[src/rtl/wb_master_traffic_gen_pkg.sv]
// Shared definitions for the Wishbone traffic generator.
//   tg_state_e   : sweep FSM states
//   LFSR_POLY    : Galois LFSR feedback polynomial for the pseudo-random data option
//   LFSR_SEED    : base seed, OR-ed with the loop index at each phase start
//   CNT_WIDTH    : width of the error / mismatch counters
//   sat_inc      : saturating increment for the status counters
//   lfsr_step    : one right-shift Galois LFSR step
package wb_tg_pkg;

  localparam int unsigned CNT_WIDTH = 16;
  localparam logic [31:0] LFSR_POLY = 32'h8020_0003;
  localparam logic [31:0] LFSR_SEED = 32'hACE1_0000;

  typedef enum logic [2:0] {
    DELAY,
    WR_REQ,
    RD_REQ,
    GAP,
    DONE
  } tg_state_e;

  function automatic logic [CNT_WIDTH-1:0] sat_inc(input logic [CNT_WIDTH-1:0] v);
    return (&v) ? v : v + 1'b1;
  endfunction

  function automatic logic [31:0] lfsr_step(input logic [31:0] s);
    return (s >> 1) ^ (s[0] ? LFSR_POLY : 32'h0);
  endfunction

endpackage

[src/rtl/wb_master_traffic_gen_if.sv]
// Wishbone classic bus bundle between the traffic generator and a slave port.
//   cyc_o, stb_o, we_o, adr_o, dat_o, sel_o : master -> slave
//   dat_i, ack_i, err_i                     : slave -> master
// Signal names keep the master-side suffixes of the original flat port list.
interface wb_master_traffic_gen_if #(
  parameter int unsigned ADDR_WIDTH = 16,
  parameter int unsigned DATA_WIDTH = 32,
  parameter int unsigned GRANULE    = 8
);
  localparam int unsigned SEL_WIDTH = DATA_WIDTH / GRANULE;

  logic                  cyc_o;
  logic                  stb_o;
  logic                  we_o;
  logic [ADDR_WIDTH-1:0] adr_o;
  logic [DATA_WIDTH-1:0] dat_o;
  logic [SEL_WIDTH-1:0]  sel_o;
  logic [DATA_WIDTH-1:0] dat_i;
  logic                  ack_i;
  logic                  err_i;

  modport master (
    output cyc_o, stb_o, we_o, adr_o, dat_o, sel_o,
    input  dat_i, ack_i, err_i
  );

  modport slave (
    input  cyc_o, stb_o, we_o, adr_o, dat_o, sel_o,
    output dat_i, ack_i, err_i
  );

endinterface

[src/rtl/wb_master_traffic_gen_pattern.sv]
// Data pattern source for the traffic generator (module wb_tg_pattern_gen).
//   clk_i, rst_i : clock, asynchronous active-low reset
//   seed         : load seed (LFSR_SEED | seed_idx) for a new phase
//   advance      : step the generator after a completed beat
//   seed_idx     : loop index used for seeding
//   loop_idx     : current loop index (address-derived pattern)
//   adr          : current beat address (address-derived pattern)
//   data         : expected / write data for the current beat
// Macro WB_TG_LFSR_DATA_EN selects a 32-bit Galois LFSR replicated to
// DATA_WIDTH; otherwise data is the zero-extended address XOR loop parity.
module wb_tg_pattern_gen
  import wb_tg_pkg::*;
#(
  parameter int unsigned ADDR_WIDTH = 16,
  parameter int unsigned DATA_WIDTH = 32
) (
  input  logic                  clk_i,
  input  logic                  rst_i,
  input  logic                  seed,
  input  logic                  advance,
  input  logic [15:0]           seed_idx,
  input  logic [15:0]           loop_idx,
  input  logic [ADDR_WIDTH-1:0] adr,
  output logic [DATA_WIDTH-1:0] data
);

`ifdef WB_TG_LFSR_DATA_EN
  localparam int unsigned REPS = (DATA_WIDTH + 31) / 32;

  logic [31:0] lfsr;

  // Seed wins over advance: the last beat of a phase reseeds for the next one.
  always_ff @(posedge clk_i or negedge rst_i) begin
    if (!rst_i) begin
      lfsr <= LFSR_SEED;
    end else if (seed) begin
      lfsr <= LFSR_SEED | {16'h0, seed_idx};
    end else if (advance) begin
      lfsr <= lfsr_step(lfsr);
    end
  end

  assign data = DATA_WIDTH'({REPS{lfsr}});

  logic unused_pattern;
  assign unused_pattern = &{1'b0, adr, loop_idx};
`else
  assign data = DATA_WIDTH'(adr) ^ {DATA_WIDTH{loop_idx[0]}};

  logic unused_pattern;
  assign unused_pattern = &{1'b0, clk_i, rst_i, seed, advance, seed_idx, loop_idx[15:1]};
`endif

endmodule

[src/rtl/wb_master_traffic_gen.sv]
// Wishbone classic master running write-then-readback sweeps over
// [START_ADDR, END_ADDR] with STRIDE, for LOOPS passes (0 = forever),
// self-checking read data and counting errors / timeouts.
//   clk_i, rst_i      : clock, asynchronous active-low reset
//   wb (master)       : Wishbone bus bundle
//   done_o            : all loops complete (sticky until reset)
//   pass_o            : done_o with zero errors and zero mismatches
//   err_cnt_o         : err_i responses + timeouts, saturating
//   mismatch_cnt_o    : read-compare failures, saturating
// Optional macro WB_TG_LFSR_DATA_EN selects LFSR data (see wb_tg_pattern_gen).
module wb_master_traffic_gen
  import wb_tg_pkg::*;
#(
  parameter int unsigned           ADDR_WIDTH     = 16,
  parameter int unsigned           DATA_WIDTH     = 32,
  parameter int unsigned           GRANULE        = 8,
  parameter logic [ADDR_WIDTH-1:0] START_ADDR     = 'h2000,
  parameter logic [ADDR_WIDTH-1:0] END_ADDR       = 'h200f,
  parameter int unsigned           STRIDE         = 1,
  parameter int unsigned           LOOPS          = 1,
  parameter int unsigned           INITIAL_DELAY  = 1,
  parameter int unsigned           WAIT_CYCLES    = 0,
  parameter int unsigned           TIMEOUT_CYCLES = 16
) (
  input  logic                 clk_i,
  input  logic                 rst_i,
  wb_master_traffic_gen_if.master wb,
  output logic                 done_o,
  output logic                 pass_o,
  output logic [CNT_WIDTH-1:0] err_cnt_o,
  output logic [CNT_WIDTH-1:0] mismatch_cnt_o
);

  localparam int unsigned SEL_WIDTH = DATA_WIDTH / GRANULE;

  tg_state_e             state;
  logic                  cyc;
  logic                  stb;
  logic                  we;
  logic [ADDR_WIDTH-1:0] adr;
  logic [31:0]           loop_cnt;
  logic [31:0]           delay_cnt;
  logic [31:0]           wait_cnt;
  logic [31:0]           gap_cnt;
  logic [CNT_WIDTH-1:0]  err_cnt;
  logic [CNT_WIDTH-1:0]  mism_cnt;
  logic                  done;

  logic                  resp;
  logic                  tmo;
  logic                  beat_end;
  logic [ADDR_WIDTH:0]   nxt;
  logic                  last;
  logic                  final_beat;
  tg_state_e             next_req;
  logic                  seed;
  logic                  advance;
  logic [15:0]           seed_idx;
  logic [DATA_WIDTH-1:0] pattern;

  always_comb begin
    resp       = wb.ack_i | wb.err_i;
    tmo        = (TIMEOUT_CYCLES != 0) && !resp && (wait_cnt == TIMEOUT_CYCLES - 1);
    beat_end   = ((state == WR_REQ) || (state == RD_REQ)) && (resp || tmo);
    // Extra MSB catches wrap-around past the top of the address space.
    nxt        = {1'b0, adr} + (ADDR_WIDTH+1)'(STRIDE);
    last       = nxt > {1'b0, END_ADDR};
    final_beat = last && (state == RD_REQ) && (LOOPS != 0) && (loop_cnt + 32'd1 == LOOPS);
    next_req   = state;
    if (last) next_req = (state == WR_REQ) ? RD_REQ : WR_REQ;
    seed       = ((state == DELAY) && (delay_cnt >= INITIAL_DELAY)) || (beat_end && last);
    advance    = beat_end;
    seed_idx   = (state == RD_REQ) ? loop_cnt[15:0] + 16'd1 : loop_cnt[15:0];
  end

  wb_tg_pattern_gen #(
    .ADDR_WIDTH (ADDR_WIDTH),
    .DATA_WIDTH (DATA_WIDTH)
  ) u_pattern (
    .clk_i    (clk_i),
    .rst_i    (rst_i),
    .seed     (seed),
    .advance  (advance),
    .seed_idx (seed_idx),
    .loop_idx (loop_cnt[15:0]),
    .adr      (adr),
    .data     (pattern)
  );

  always_ff @(posedge clk_i or negedge rst_i) begin
    if (!rst_i) begin
      state     <= DELAY;
      cyc       <= 1'b0;
      stb       <= 1'b0;
      we        <= 1'b0;
      adr       <= START_ADDR;
      loop_cnt  <= '0;
      delay_cnt <= '0;
      wait_cnt  <= '0;
      gap_cnt   <= '0;
      err_cnt   <= '0;
      mism_cnt  <= '0;
      done      <= 1'b0;
    end else begin
      case (state)
        DELAY: begin
          if (delay_cnt >= INITIAL_DELAY) begin
            state <= WR_REQ;
            cyc   <= 1'b1;
            stb   <= 1'b1;
            we    <= 1'b1;
          end else begin
            delay_cnt <= delay_cnt + 32'd1;
          end
        end

        WR_REQ, RD_REQ: begin
          if (!beat_end) begin
            wait_cnt <= wait_cnt + 32'd1;
          end else begin
            wait_cnt <= '0;
            // err_i (alone or with ack_i) and timeouts count as errors, never compared.
            if (wb.err_i || tmo) begin
              err_cnt <= sat_inc(err_cnt);
            end else if ((state == RD_REQ) && (wb.dat_i != pattern)) begin
              mism_cnt <= sat_inc(mism_cnt);
            end

            if (!last) begin
              adr <= nxt[ADDR_WIDTH-1:0];
            end else begin
              adr <= START_ADDR;
              if (state == WR_REQ) begin
                we <= 1'b0;
              end else begin
                loop_cnt <= loop_cnt + 32'd1;
                we       <= 1'b1;
              end
            end

            if (final_beat) begin
              state <= DONE;
              cyc   <= 1'b0;
              stb   <= 1'b0;
              we    <= 1'b0;
              done  <= 1'b1;
            end else if ((WAIT_CYCLES == 0) && !tmo) begin
              state <= next_req;
            end else begin
              // An aborted beat always releases the bus for at least one cycle.
              state   <= GAP;
              cyc     <= 1'b0;
              stb     <= 1'b0;
              gap_cnt <= '0;
            end
          end
        end

        GAP: begin
          if (gap_cnt + 32'd1 >= WAIT_CYCLES) begin
            state <= we ? WR_REQ : RD_REQ;
            cyc   <= 1'b1;
            stb   <= 1'b1;
          end else begin
            gap_cnt <= gap_cnt + 32'd1;
          end
        end

        DONE: begin
          cyc <= 1'b0;
          stb <= 1'b0;
        end

        default: state <= DELAY;
      endcase
    end
  end

  assign wb.cyc_o       = cyc;
  assign wb.stb_o       = stb;
  assign wb.we_o        = we;
  assign wb.adr_o       = adr;
  assign wb.dat_o       = (cyc && we) ? pattern : '0;
  assign wb.sel_o       = {SEL_WIDTH{cyc}};
  assign done_o         = done;
  assign pass_o         = done && (err_cnt == '0) && (mism_cnt == '0);
  assign err_cnt_o      = err_cnt;
  assign mismatch_cnt_o = mism_cnt;

endmodule

[src/flat_wrapper.sv]
// flat-port wrapper written by rule: the top's interface ports become plain ports
module wb_master_traffic_gen_flat import wb_tg_pkg::*;
#(
  parameter int unsigned           ADDR_WIDTH     = 16,
  parameter int unsigned           DATA_WIDTH     = 32,
  parameter int unsigned           GRANULE        = 8,
  parameter logic [ADDR_WIDTH-1:0] START_ADDR     = 'h2000,
  parameter logic [ADDR_WIDTH-1:0] END_ADDR       = 'h200f,
  parameter int unsigned           STRIDE         = 1,
  parameter int unsigned           LOOPS          = 1,
  parameter int unsigned           INITIAL_DELAY  = 1,
  parameter int unsigned           WAIT_CYCLES    = 0,
  parameter int unsigned           TIMEOUT_CYCLES = 16
)
  (clk_i, rst_i, done_o, pass_o, err_cnt_o, mismatch_cnt_o, wb_cyc_o, wb_stb_o, wb_we_o, wb_adr_o, wb_dat_o, wb_sel_o, wb_dat_i, wb_ack_i, wb_err_i);
  wb_master_traffic_gen_if #(.ADDR_WIDTH(ADDR_WIDTH), .DATA_WIDTH(DATA_WIDTH), .GRANULE(GRANULE)) wb_i ();
  input  logic clk_i;
  input  logic rst_i;
  output logic done_o;
  output logic pass_o;
  output logic [CNT_WIDTH-1:0] err_cnt_o;
  output logic [CNT_WIDTH-1:0] mismatch_cnt_o;
  output wire logic [$bits(wb_i.cyc_o)-1:0] wb_cyc_o;
  output wire logic [$bits(wb_i.stb_o)-1:0] wb_stb_o;
  output wire logic [$bits(wb_i.we_o)-1:0] wb_we_o;
  output wire logic [$bits(wb_i.adr_o)-1:0] wb_adr_o;
  output wire logic [$bits(wb_i.dat_o)-1:0] wb_dat_o;
  output wire logic [$bits(wb_i.sel_o)-1:0] wb_sel_o;
  input wire logic [$bits(wb_i.dat_i)-1:0] wb_dat_i;
  input wire logic [$bits(wb_i.ack_i)-1:0] wb_ack_i;
  input wire logic [$bits(wb_i.err_i)-1:0] wb_err_i;
  assign wb_cyc_o = wb_i.cyc_o;
  assign wb_stb_o = wb_i.stb_o;
  assign wb_we_o = wb_i.we_o;
  assign wb_adr_o = wb_i.adr_o;
  assign wb_dat_o = wb_i.dat_o;
  assign wb_sel_o = wb_i.sel_o;
  assign wb_i.dat_i = wb_dat_i;
  assign wb_i.ack_i = wb_ack_i;
  assign wb_i.err_i = wb_err_i;
  wb_master_traffic_gen #(.ADDR_WIDTH(ADDR_WIDTH), .DATA_WIDTH(DATA_WIDTH), .GRANULE(GRANULE), .START_ADDR(START_ADDR), .END_ADDR(END_ADDR), .STRIDE(STRIDE), .LOOPS(LOOPS), .INITIAL_DELAY(INITIAL_DELAY), .WAIT_CYCLES(WAIT_CYCLES), .TIMEOUT_CYCLES(TIMEOUT_CYCLES)) u_core (.clk_i(clk_i), .rst_i(rst_i), .wb(wb_i), .done_o(done_o), .pass_o(pass_o), .err_cnt_o(err_cnt_o), .mismatch_cnt_o(mismatch_cnt_o));
endmodule
[config.mk]
export PLATFORM = asap7
export DESIGN_NAME = wb_master_traffic_gen_flat
export DESIGN_NICKNAME = d
export VERILOG_FILES = /design/src/rtl/wb_master_traffic_gen_pkg.sv /design/src/rtl/wb_master_traffic_gen_if.sv /design/src/rtl/wb_master_traffic_gen_pattern.sv /design/src/rtl/wb_master_traffic_gen.sv /design/src/flat_wrapper.sv
export SDC_FILE = /design/constraint.sdc
export NUM_CORES = 1
export LEC_CHECK = 0
export ABC_AREA = 1
export BUFFER_PORTS_ARGS = -buffer_cell BUFx2_ASAP7_75t_R
export CAP_MARGIN = 0
export CORE_UTILIZATION = 60
export CORNER = TC
export DETAILED_ROUTE_END_ITERATION = 10
export GPL_ROUTABILITY_DRIVEN = 1
export PLACE_DENSITY = 0.94
export SYNTH_ARGS = -nofsm -noshare
export SYNTH_HDL_FRONTEND = slang
export SYNTH_HIERARCHICAL = 1
export SYNTH_MINIMUM_KEEP_SIZE = 0
export SYNTH_SLANG_ARGS = --single-unit
[constraint.sdc]
# times in ps, capacitances in fF
create_clock -name clk_i -period 470 [get_ports clk_i]
set_input_delay 70.5 -clock clk_i [delete_from_list [all_inputs] [get_ports clk_i]]
set_output_delay 70.5 -clock clk_i [all_outputs]
set_load 0.5 [all_outputs]
==> results of run 1 <==
==> worst max-delay path, cell delays in order, from the launching register on <==
cell         delay [ps]
DFFASRHQNx1          75
NOR2x2               23
NAND2x2              18
NOR2x2               20
INVx3                15
NOR2x2               23
AND2x4               28
AO21x1               35
NAND3x1              37
NOR2x2               20
NAND2x2              17
BUFx10               42
NOR2x1               28
NOR2x2               13
==> metal layers <==
| layer | routed length [um] | track usage [%] |
|---|---|---|
| M2 | 1030 | 27.8 |
| M3 | 1640 | 24.9 |
| M4 | 443 | 2.84 |
| M5 | 49 | 2.01 |
| M6 | 0 | 0 |
| M7 | 0 | 0 |
==> layout make-up <==
class / count / area (um2) / area share, %
Clock buffer: 18 / 3.57 / 2.00
Clock inverter: 14 / 2.62 / 1.47
Tie cell: 152 / 6.65 / 3.72
Multi-Input combinational cell: 800 / 85.9 / 48.1
Tap cell: 118 / 3.44 / 1.93
Timing Repair Buffer: 141 / 10.9 / 6.12
Sequential cell: 148 / 56.1 / 31.4
Inverter: 206 / 9.32 / 5.22
==> worst max path at each step <==
stage / start / end / slack [ps] / depth (start not counted)
4_1_cts: u_core/wb.adr_o[1] / u_core/loop_cnt[28] / 47 / 13
5_1_grt: u_core/wb.adr_o[1] / u_core/loop_cnt[28] / 26 / 13
6_report: u_core/wb.adr_o[1] / u_core/loop_cnt[28] / 37 / 13
2_1_floorplan: u_core/loop_cnt[0] / u_core/mismatch_cnt_o[12] / 23 / 13
3_3_place_gp: u_core/loop_cnt[0] / u_core/mismatch_cnt_o[0] / 60 / 11
3_5_place_dp: u_core/wb.adr_o[1] / u_core/wb.adr_o[3] / 55 / 13
==> through the flow <==
stage,utilization [%],instance area (um2),hold WS [ps],cells
finish,69.7,179,9.12,1597
detailed placement,67.2,172,51.6,1565
floorplan,-,163,43.8,1358
global route,69.7,179,5.66,1597
global placement,67.2,172,51.5,1565
CTS,69.7,179,9.35,1597
==> where the power goes <==
| part | total (mW) | internal [mW] | switching, mW |
|---|---|---|---|
| clock network | 0.373 | 0.183 | 0.190 |
| registers | 0.231 | 0.230 | 0.000637 |
| logic | 0.0346 | 0.0121 | 0.0224 |
| total | 0.638 | 0.425 | 0.213 |
==> flip-flops by register name, summed over array words and instances, names as in the netlist <==
name and cells:
u_core/delay_cnt 32, u_core/loop_cnt 32, u_core/wait_cnt 32, u_core/err_cnt_o 16, u_core/mismatch_cnt_o 16, u_core/wb.adr_o 14
u_core/state 3, u_core/done_o 1, u_core/wb.stb_o 1, u_core/wb.we_o 1
==> placed cells by master (no fill, tap or decap), types with 4 or more instances in the layout <==
| master | instances |
|---|---|
| OR3x1 | 11 |
| INVx6 | 4 |
| OA211x2 | 4 |
| BUFx10 | 18 |
| AND2x2 | 39 |
| OR4x1 | 9 |
| BUFx3 | 14 |
| OR2x2 | 10 |
| XOR2x1 | 12 |
| NOR2x1 | 129 |
| NOR3x1 | 8 |
| TIEHIx1 | 148 |
| OA21x2 | 21 |
| NAND2x1 | 123 |
| BUFx2 | 121 |
| AND3x1 | 88 |
| AO21x1 | 35 |
| AO22x1 | 8 |
| NAND3x1 | 16 |
| AND4x1 | 33 |
| INVx2 | 9 |
| DFFASRHQNx1 | 148 |
| NAND2x2 | 25 |
| AND5x1 | 6 |
| XOR2x2 | 41 |
| INVx1 | 191 |
| INVx3 | 6 |
| TIELOx1 | 4 |
| INVx8 | 4 |
| AOI21x1 | 53 |
| XNOR2x2 | 17 |
| BUFx6f | 4 |
| OAI21x1 | 77 |
| NOR2x2 | 15 |
==> out/qor.tcl, run 1 <==
set qor(worst_r2r_endpoint) {u_core/loop_cnt[28]}
set qor(share_of_cells_above_drive_strength_1_pct) 24.8
set qor(floorplan.die_area_um2) 329
set qor(placement_rows) 59
set qor(ctsHoldBuffers) 0
set qor(detailedPlacementHpwl_um) 2430
set qor(gr_usage_total_pct) 11.8
set qor(clk_path_buf_depth) 2
set qor(drc_violations_left) 0
set qor(syn-cell-area_um2) 156
set qor(finalNetCount) 1502
set qor(post_cts_resized) 0
set qor(worst_min_path_class) {in2async}
set qor(leakage_power_nw) 151
set qor(tritoncts_num_sinks) 148
set qor(maxSlewHeadroom_pct) 51.2
set qor(setup_total_negative_slack_ps) 0
set qor(wl_per_cell_um) 1.98
set qor(grt_max_degree) 61
set qor(path_class) {reg2reg}
set qor(io_pins) 125
set qor(clock-root-buffer) {BUFx4}
set qor(clk_pin_slew_ps) 19
set qor(worst_slack_ps) 37.2
set qor(cellPowerDensity_nw_per_um2) 3570
set qor(yosysWarningCount) 34
set qor(postRouteWirelength_um) 3160
set qor(syn_inst) 1208
set qor(post-route-period-util_pct) 92.1
set qor(clock_tree.htree_level_count) 4
set qor(total_power_mw) 0.638
set qor(drt.antenna.violating_nets) 0
set qor(skew_ps) 6.83
set qor(cts_post_setup_buffers_inserted) 0
set qor(viasPerCell) 7.11
set qor(grt_setup_unrepaired) {false}
set qor(grt-ovfl-total) 0
set qor(setup_viol) 0
set qor(tritoncts) {done}
set qor(dp_worst_setup_slack_ps) 55.4
set qor(timing.critical_path.required_ps) 536
set qor(setup.worst_path.end_class) {flop}
set qor(layout_min_cycle_time_ps) 433
set qor(first_global_vias) 10260
set qor(outcome) {completed}
set qor(critPathArrivalTime_ps) 499
set qor(number_of_buffers_added_on_ports) 122
set qor(vdd_ir_drop_max_v) 0.00259
set qor(syn_area_per_cell_um2) 0.129
set qor(clk_latency_ps) 87
set qor(firstDrtPassIters) 4
set qor(diodes_inserted) 0
set qor(drt_first_iter_violations) 289
set qor(timing.reg2reg.setup_slack_ps) 37
set qor(reg2reg_from) {u_core/wb.adr_o[1]}
set qor(vias) 11357
set qor(core_region_area_um2) 256
set qor(place_congestion) 0.587
set qor(drv_slew) 0
set qor(reg2reg_depth) 13
set qor(cts_inserted_buffers) 17
set qor(maxCapViolations) 0
set qor(chipWidth_um) 18.1
set qor(global_route_wire_length_before_repair_um) 5060
set qor(path_max_fanout) 30
set qor(timing_hold_violations_final) 0
set qor(areaGrowthSynthToFinish_pct) 14.3
set qor(floorplan.initialDensity_pct) 60.9
set qor(fill_cells) 1083
set qor(die-height_um) 18.1
set qor(worstSetupStartpointType) {flop}
set qor(timing_worst_slew_pin_value_ps) 156
set qor(timing.fmax_mhz) 2310
Power figures use the tool's default switching activity.
==> run 2, diff against run 1 <==
--- a/config.mk
+++ b/config.mk
@@ -10,11 +10,10 @@
 export CAP_MARGIN = 0
 export CORE_UTILIZATION = 60
 export CORNER = TC
+export CTS_BUF_LIST = BUFx16f_ASAP7_75t_R
 export DETAILED_ROUTE_END_ITERATION = 10
 export GPL_ROUTABILITY_DRIVEN = 1
-export PLACE_DENSITY = 0.94
+export PLACE_DENSITY = 0.95
 export SYNTH_ARGS = -nofsm -noshare
 export SYNTH_HDL_FRONTEND = slang
-export SYNTH_HIERARCHICAL = 1
-export SYNTH_MINIMUM_KEEP_SIZE = 0
 export SYNTH_SLANG_ARGS = --single-unit
==> run 2 against run 1 <==
Via count down 9.8%. Maximum frequency is 3.7% lower. Register-to-register slack worse by 16 ps. Global-route usage about the same. Clock skew decreased by 0.13 ps. Worst hold slack improved by 19 ps. Routed wire length is 7.0% lower. Synthesized cell count fell by 11%.
==> out/qor.tcl, run 2 <==
set qor(worst_r2r_endpoint) {u_core.mismatch_cnt_o[0]} ;# was u_core/loop_cnt[28]
set qor(leakage_power_nw) 132 ;# was 151 nW
set qor(cts_post_setup_buffers_inserted) 0 ;# unchanged
set qor(floorplan.die_area_um2) 305 ;# was 329 um2
set qor(synth_seq_cells) 148
set qor(diodes_inserted) 0 ;# unchanged
set qor(clock_power_share_pct) 35.1 ;# was 58.4%
set qor(critPathMaxStageDelay_ps) 76 ;# was 75 ps
set qor(synth_largest_type_area_fraction_pct) 39.1
set qor(path_max_fanout) 29 ;# was 30
set qor(post_synth_num_cell_types) 38
set qor(place_congestion) 0.550 ;# was 0.587
set qor(clock_tree.htree_level_count) 4 ;# unchanged
set qor(number_of_buffers_added_on_ports) 122 ;# unchanged
set qor(layout_min_cycle_time_ps) 449 ;# was 433 ps
set qor(synth.cells.most_frequent) {INVx1, NAND2x1, DFFASRHQNx1, NOR2x1, OAI21x1}
set qor(setup.worst_path.end_class) {flop} ;# unchanged
set qor(timing_hold_violations_final) 0 ;# unchanged
set qor(floorplan.initialDensity_pct) 61.6 ;# was 60.9%
set qor(io_pins) 125 ;# unchanged
set qor(wl_per_cell_um) 2.02 ;# was 1.98 um
set qor(fin_cells) 1456 ;# was 1597
set qor(first_global_vias) 9568 ;# was 10260
set qor(worst_setup_path_startpoint) {u_core.mismatch_cnt_o[0]} ;# was u_core/wb.adr_o[1]
set qor(tritoncts) {done} ;# unchanged
set qor(worstSetupStartpointType) {flop} ;# unchanged
set qor(syn_area_per_cell_um2) 0.133 ;# was 0.129 um2
set qor(cp_cell_sequence) {NOR2x1 -> AND2x2 -> NAND2x1 -> NOR2x1 -> NAND2x1 -> NOR2x1 -> NAND3x1 -> NOR2x1 -> NAND2x1 -> NOR2x1 -> NAND2x1 -> OAI21x1 -> BUFx6f -> XOR2x2} ;# was NOR2x2 -> NAND2x2 -> NOR2x2 -> INVx3 -> NOR2x2 -> AND2x4 -> AO21x1 -> NAND3x1 -> NOR2x2 -> NAND2x2 -> BUFx10 -> NOR2x1 -> NOR2x2
set qor(post_cts_resized) 0 ;# unchanged
set qor(drt.antenna.violating_nets) 0 ;# unchanged
set qor(pwr-share-seq_pct) 28.1 ;# was 36.2%
set qor(timing_worst_slew_pin_value_ps) 153 ;# was 156 ps
set qor(crit_cells) 14 ;# was 13
set qor(placement_rows) 56 ;# was 59
set qor(chipWidth_um) 17.5 ;# was 18.1 um
set qor(internal-power_mw) 0.755 ;# was 0.425 mW
set qor(areaGrowthSynthToFinish_pct) 15.7 ;# was 14.3%
set qor(drv_slew) 0 ;# unchanged
set qor(ys_seq_area_share_pct) 39.1
set qor(path_delay_family) {simple AND/OR/NAND/NOR gates} ;# unchanged
set qor(largest_cells_by_area_after_synthesis) {DFFASRHQNx1, NAND2x1, NOR2x1}
set qor(postRouteWirelength_um) 2940 ;# was 3160 um
set qor(global_route_wire_length_before_repair_um) 4740 ;# was 5060 um
set qor(synthArstFlopShare_pct) 100
set qor(synthMostInstantiatedCell) {INVx1}
set qor(tritoncts_num_sinks) 148 ;# unchanged
set qor(detailedPlacementHpwl_um) 2200 ;# was 2430 um
set qor(seqCellArea_um2) 56.1 ;# unchanged
set qor(top_library_cells_by_usage_in_the_layout_fill_and_taps_aside) {INVx1, NAND2x1, DFFASRHQNx1, TIEHIx1, BUFx2} ;# was INVx1, DFFASRHQNx1, TIEHIx1
set qor(setup_viol) 0 ;# unchanged
set qor(clk_pin_slew_ps) 12 ;# was 19 ps
set qor(power.switching_fraction_pct) 38.5 ;# was 33.4%
set qor(worstPathBufferInverterCount) 1 ;# was 2
set qor(capturing_element_of_the_worst_setup_path) {u_core.mismatch_cnt_o[0]} ;# was u_core/loop_cnt[28]
set qor(clk_latency_ps) 61 ;# was 87 ps
set qor(die-height_um) 17.5 ;# was 18.1 um
set qor(syn_inst) 1077 ;# was 1208
set qor(maxSlewHeadroom_pct) 52.3 ;# was 51.2%
set qor(skew_ps) 6.70 ;# was 6.83 ps
set qor(timing.reg2reg.setup_slack_ps) 21 ;# was 37 ps
set qor(layout_commonest_cell) {INVx1} ;# unchanged
set qor(vdd_ir_drop_max_v) 0.00479 ;# was 0.00259 V
set qor(worst_min_path_class) {in2async} ;# unchanged
set qor(drt_first_iter_violations) 193 ;# was 289
set qor(reg2reg_from) {u_core.mismatch_cnt_o[0]} ;# was u_core/wb.adr_o[1]
set qor(total_power_mw) 1.23 ;# was 0.638 mW
set qor(share_of_cells_above_drive_strength_1_pct) 22.4 ;# was 24.8%
set qor(sw_power_mw) 0.473 ;# was 0.213 mW
set qor(gr_usage_total_pct) 11.8 ;# about the same
set qor(path_class) {reg2reg} ;# unchanged
set qor(critical_path.most_common_cell) {NOR2x1} ;# was NOR2x2
set qor(reg_top3) {u_core.delay_cnt x32, u_core.loop_cnt x32, u_core.wait_cnt x32} ;# was u_core/delay_cnt x32, u_core/loop_cnt x32, u_core/wait_cnt x32
set qor(timing.fmax_mhz) 2230 ;# was 2310 MHz
set qor(drc_violations_left) 0 ;# unchanged
set qor(dominantRegCellSynth) {DFFASRHQNx1}
set qor(post-place-cells) 1424 ;# was 1565
set qor(cts_inserted_buffers) 17 ;# unchanged
set qor(vias) 10245 ;# was 11357
set qor(grt_max_degree) 53 ;# was 61
set qor(outcome) {completed} ;# unchanged
set qor(p_comb_share_pct) 36.8 ;# was 5.4%
set qor(reg2reg_depth) 14 ;# was 13
set qor(fill_cells) 998 ;# was 1083
set qor(crit_path_top_delay_cell) {DFFASRHQNx1} ;# unchanged
set qor(clk_path_buf_depth) 2 ;# unchanged
set qor(grt-ovfl-total) 0 ;# unchanged
set qor(finalNetCount) 1367 ;# was 1502
set qor(multiInputGateArea_um2) 75.4 ;# was 85.9 um2
set qor(timing.critical_path.required_ps) 513 ;# was 536 ps
set qor(ctsHoldBuffers) 0 ;# unchanged
set qor(maxCapViolations) 0 ;# unchanged
set qor(syn-cell-area_um2) 143 ;# was 156 um2
set qor(core_region_area_um2) 233 ;# was 256 um2
set qor(viasPerCell) 7.04 ;# was 7.11
set qor(synth_top_area_cell) {DFFASRHQNx1}
set qor(cellPowerDensity_nw_per_um2) 7410 ;# was 3570 nW/um2
set qor(grt_setup_unrepaired) {false} ;# unchanged
set qor(critPathArrivalTime_ps) 493 ;# was 499 ps
set qor(clock-root-buffer) {BUFx16f} ;# was BUFx4
set qor(setup_total_negative_slack_ps) 0 ;# unchanged
set qor(firstDrtPassIters) 4 ;# unchanged
set qor(yosysWarningCount) 1 ;# was 34
set qor(post-route-period-util_pct) 95.6 ;# was 92.1%
-- run 2: routing by layer --
metal	routed length [um]	up-vias	GRT usage (%)
M6	0	0	0
M1	-	3807	-
M5	72	0	2.41
M2	963	5601	26.7
M4	320	99	2.27
M3	1580	738	26.0
M7	0	-	0
-- run 2: worst min path at each step --
stage | startpoint | endpoint | slack (ps) | depth (start not counted)
floorplan | rst_i | u_core.wb.adr_o[13] | 44 | 0
global placement | u_core.delay_cnt[8] | u_core.delay_cnt[8] | 51 | 1
detailed placement | u_core.delay_cnt[23] | u_core.delay_cnt[23] | 51 | 1
CTS | rst_i | u_core.err_cnt_o[10] | 37 | 1
global route | rst_i | u_core.err_cnt_o[10] | 35 | 1
finish | rst_i | u_core.err_cnt_o[10] | 29 | 1
-- run 2: area by class of cell --
class / count / share of cell area [%]
clock buffers: 17 / 3.29
clock inverters: 15 / 0.817
inverters: 162 / 4.33
multi-input cells: 714 / 45.4
flip-flops and latches: 148 / 33.8
well taps: 112 / 1.97
tie cells: 150 / 3.95
repair buffers: 138 / 6.40
-- run 2: logic make-up (layout without fill, tap and decap cells) --
family	count (synthesis)	in the layout	synth area share, %
AND/OR/NAND/NOR	487	487	32.2
AO/OA/AOI/OAI	163	163	13.2
XOR/XNOR	64	64	7.16
other	2	150	0.0610
buffers and inverters	213	332	8.27
flip-flops	148	148	39.1
-- run 2: metrics by stage --
stage          setup WS [ps]  util, %  hold WS, ps  area (um2)
6_report                20.7     71.3         28.6         166
5_1_grt                 6.39     71.3         35.1         166
4_1_cts                 23.3     71.3         36.7         166
3_5_place_dp            28.6     68.4         51.1         159
3_3_place_gp            43.9     68.4         51.2         159
2_1_floorplan           60.5        -         43.8         150
-- run 2: power by group through the flow --
stage / Clock [mW] / Combinational (mW) / Sequential, mW
after floorplan: 0 / 0.353 / 0.343
after global placement: 0 / 0.438 / 0.347
after detailed placement: 0 / 0.447 / 0.348
after CTS: 0.434 / 0.450 / 0.344
after global routing: 0.446 / 0.472 / 0.347
final: 0.432 / 0.452 / 0.345
==> run 3, diff against run 2 <==
==> constraint.sdc (replaced) <==
# times in ps, capacitances in fF
create_clock -name clk_i -period 470 [get_ports clk_i]
set_input_delay 94 -clock clk_i [delete_from_list [all_inputs] [get_ports clk_i]]
set_output_delay 94 -clock clk_i [all_outputs]
set_load 0.5 [all_outputs]
==> run 3 against run 2 <==
Power about the same. Clock-buffer cell count unchanged. Global-route usage down 0.34 points. Utilization about the same. Critical path depth unchanged. Largest power group unchanged. Setup slack worse by 3.0 ps. Highest routed layer unchanged. Routed wire length down 2.2%. Cell count about the same. Sequential power about the same.
==> out/qor.tcl, run 3 (synthesized netlist as in run 2, its figures left out) <==
set qor(dp_worst_setup_slack_ps) 28.9 ;# was 28.6 ps
set qor(grt_setup_unrepaired) {false} ;# unchanged
set qor(setup.worst_path.end_class) {flop} ;# unchanged
set qor(clock_tree.htree_level_count) 4 ;# unchanged
set qor(wl_per_cell_um) 1.98 ;# was 2.02 um
set qor(floorplan.initialDensity_pct) 61.6 ;# unchanged
set qor(post-route-period-util_pct) 96.2 ;# was 95.6%
set qor(worst_r2r_endpoint) {u_core.mismatch_cnt_o[0]} ;# unchanged
set qor(gr_usage_total_pct) 11.5 ;# was 11.8%
set qor(clk_pin_slew_ps) 12 ;# about the same
set qor(floorplan.die_area_um2) 305 ;# unchanged
set qor(m3_length_um) 1540 ;# was 1580 um
set qor(leakage_power_nw) 132 ;# about the same
set qor(worstSetupStartpointType) {flop} ;# unchanged
set qor(placement_rows) 56 ;# unchanged
set qor(drv_slew) 0 ;# unchanged
set qor(post_cts_resized) 0 ;# unchanged
set qor(worst_slack_ps) 17.7 ;# was 20.7 ps
set qor(grt_max_degree) 67 ;# was 53
set qor(p_comb_share_pct) 36.9 ;# was 36.8%
set qor(pwr-share-seq_pct) 28.0 ;# was 28.1%
set qor(detailedPlacementHpwl_um) 2190 ;# was 2200 um
set qor(setup_total_negative_slack_ps) 0 ;# unchanged
set qor(cellPowerDensity_nw_per_um2) 7400 ;# was 7410 nW/um2
set qor(viasPerCell) 7.00 ;# was 7.04
set qor(reg2reg_from) {u_core.mismatch_cnt_o[0]} ;# unchanged
set qor(timing.critical_path.required_ps) 512 ;# was 513 ps
set qor(clock-root-buffer) {BUFx16f} ;# unchanged
set qor(reg_top3) {u_core.delay_cnt x32, u_core.loop_cnt x32, u_core.wait_cnt x32} ;# unchanged
set qor(clk_latency_ps) 65 ;# was 61 ps
set qor(number_of_buffers_added_on_ports) 122 ;# unchanged
set qor(timing.reg2reg.setup_slack_ps) 18 ;# was 21 ps
set qor(reg2reg_depth) 14 ;# unchanged
set qor(multiInputGateArea_um2) 75.4 ;# unchanged
set qor(setup_viol) 0 ;# unchanged
set qor(timing.fmax_mhz) 2210 ;# was 2230 MHz
set qor(drc_violations_left) 0 ;# unchanged
set qor(path_class) {reg2reg} ;# unchanged
set qor(first_global_vias) 9421 ;# was 9568
set qor(global_route_wire_length_before_repair_um) 4590 ;# was 4740 um
set qor(maxSlewHeadroom_pct) 32.1 ;# was 52.3%
set qor(finalNetCount) 1367 ;# unchanged
set qor(grt-ovfl-total) 0 ;# unchanged
set qor(tritoncts) {done} ;# unchanged
set qor(timing_worst_slew_pin_value_ps) 217 ;# was 153 ps
set qor(outcome) {completed} ;# unchanged
set qor(detailroute.wirelength.m4_um) 332 ;# was 320 um
set qor(power.switching_fraction_pct) 38.5 ;# about the same
set qor(ctsHoldBuffers) 0 ;# unchanged
set qor(tritoncts_num_sinks) 148 ;# unchanged
set qor(postRouteWirelength_um) 2880 ;# was 2940 um
set qor(detail_route.wirelength.m2_um) 918 ;# was 963 um
set qor(diodes_inserted) 0 ;# unchanged
set qor(cts_post_setup_buffers_inserted) 0 ;# unchanged
set qor(io_pins) 125 ;# unchanged
set qor(vdd_ir_drop_max_v) 0.00648 ;# was 0.00479 V
set qor(clk_path_buf_depth) 2 ;# unchanged
set qor(sw_power_mw) 0.472 ;# was 0.473 mW
set qor(chipWidth_um) 17.5 ;# unchanged
set qor(areaGrowthSynthToFinish_pct) 15.7 ;# about the same
set qor(drt_first_iter_violations) 182 ;# was 193
set qor(layout_min_cycle_time_ps) 452 ;# was 449 ps
set qor(core_region_area_um2) 233 ;# unchanged
set qor(clock_power_share_pct) 35.1 ;# about the same
set qor(place_congestion) 0.552 ;# was 0.550
set qor(maxCapViolations) 0 ;# unchanged
set qor(drt.antenna.violating_nets) 0 ;# unchanged
set qor(worst_min_path_class) {reg2reg} ;# was in2async
set qor(seqCellArea_um2) 56.1 ;# unchanged
set qor(cts_inserted_buffers) 17 ;# unchanged
set qor(vias) 10183 ;# was 10245
set qor(share_of_cells_above_drive_strength_1_pct) 22.3 ;# was 22.4%
set qor(fill_cells) 1008 ;# was 998
set qor(top_library_cells_by_usage_in_the_layout_fill_and_taps_aside) {INVx1, NAND2x1, DFFASRHQNx1, TIEHIx1, BUFx2} ;# unchanged
set qor(internal-power_mw) 0.756 ;# was 0.755 mW
set qor(capturing_element_of_the_worst_setup_path) {u_core.mismatch_cnt_o[0]} ;# unchanged
set qor(die-height_um) 17.5 ;# unchanged
set qor(firstDrtPassIters) 4 ;# unchanged
set qor(timing_hold_violations_final) 0 ;# unchanged
set qor(critPathArrivalTime_ps) 495 ;# was 493 ps
set qor(path_max_fanout) 29 ;# unchanged
set qor(worst_setup_path_startpoint) {u_core.mismatch_cnt_o[0]} ;# unchanged
set qor(skew_ps) 10.6 ;# was 6.70 ps
set qor(layout_commonest_cell) {INVx1} ;# unchanged
[run 3: changes by cell type in the layout (fill, tap and decap cells not counted)]
cell	change
BUFx6f	+1
INVx3	-2
INVx4	+1
BUFx3	-1
INVx5	+2
INVx6	-1
INVx2	-2
INVx1	+1
[run 3: worst max-delay path, cell delays in order (launching register included)]
cell         delay (ps)
DFFASRHQNx1          79
NOR2x1               27
AND2x2               28
NAND2x1              17
NOR2x1               20
NAND2x1              21
NOR2x1               25
NAND3x1              26
NOR2x1               20
NAND2x1              22
NOR2x1               22
NAND2x1              29
OAI21x1              17
BUFx6f               35
XOR2x2               43
[run 3: layer usage]
metal  global-route usage [%]  share of wire [%]
M7                          0                  0
M6                          0                  0
M5                       2.52                2.8
M4                       2.72                 12
M3                       25.2                 54
M2                       25.3                 32
[run 3: final cells by class]
class	count	area share (%)
multi-input cells	714	45.4
flip-flops and latches	148	33.8
repair buffers	138	6.43
inverters	162	4.33
tie cells	150	3.95
clock buffers	17	3.29
well taps	112	1.97
clock inverters	14	0.791
[run 3: power by group through the flow]
stage | registers (mW) | clock network (mW) | logic (mW)
floorplan | 0.343 | 0 | 0.353
global placement | 0.347 | 0 | 0.439
detailed placement | 0.348 | 0 | 0.447
CTS | 0.344 | 0.433 | 0.451
global route | 0.346 | 0.444 | 0.474
finish | 0.344 | 0.431 | 0.453
[run 3: worst min-delay path by stage]
stage | start | end | cells past startpoint
after floorplan | u_core.delay_cnt[16] | u_core.delay_cnt[16] | 1
after global placement | u_core.delay_cnt[23] | u_core.delay_cnt[23] | 1
after CTS | u_core.delay_cnt[27] | u_core.delay_cnt[27] | 1
final | u_core.delay_cnt[23] | u_core.delay_cnt[23] | 1
after global routing | u_core.delay_cnt[23] | u_core.delay_cnt[23] | 1
after detailed placement | u_core.delay_cnt[27] | u_core.delay_cnt[27] | 1
[run 3: through the flow]
step           util, %  power [mW]  hold WS, ps  cell area, um2  std cells
6_report          71.3        1.23         51.2             166       1455
5_1_grt           71.3        1.27         52.0             166       1455
4_1_cts           71.3        1.23         51.7             166       1455
3_5_place_dp      68.4       0.795         51.8             159       1424
3_3_place_gp      68.4       0.786         51.2             159       1424
2_1_floorplan        -       0.696         49.5             150       1225
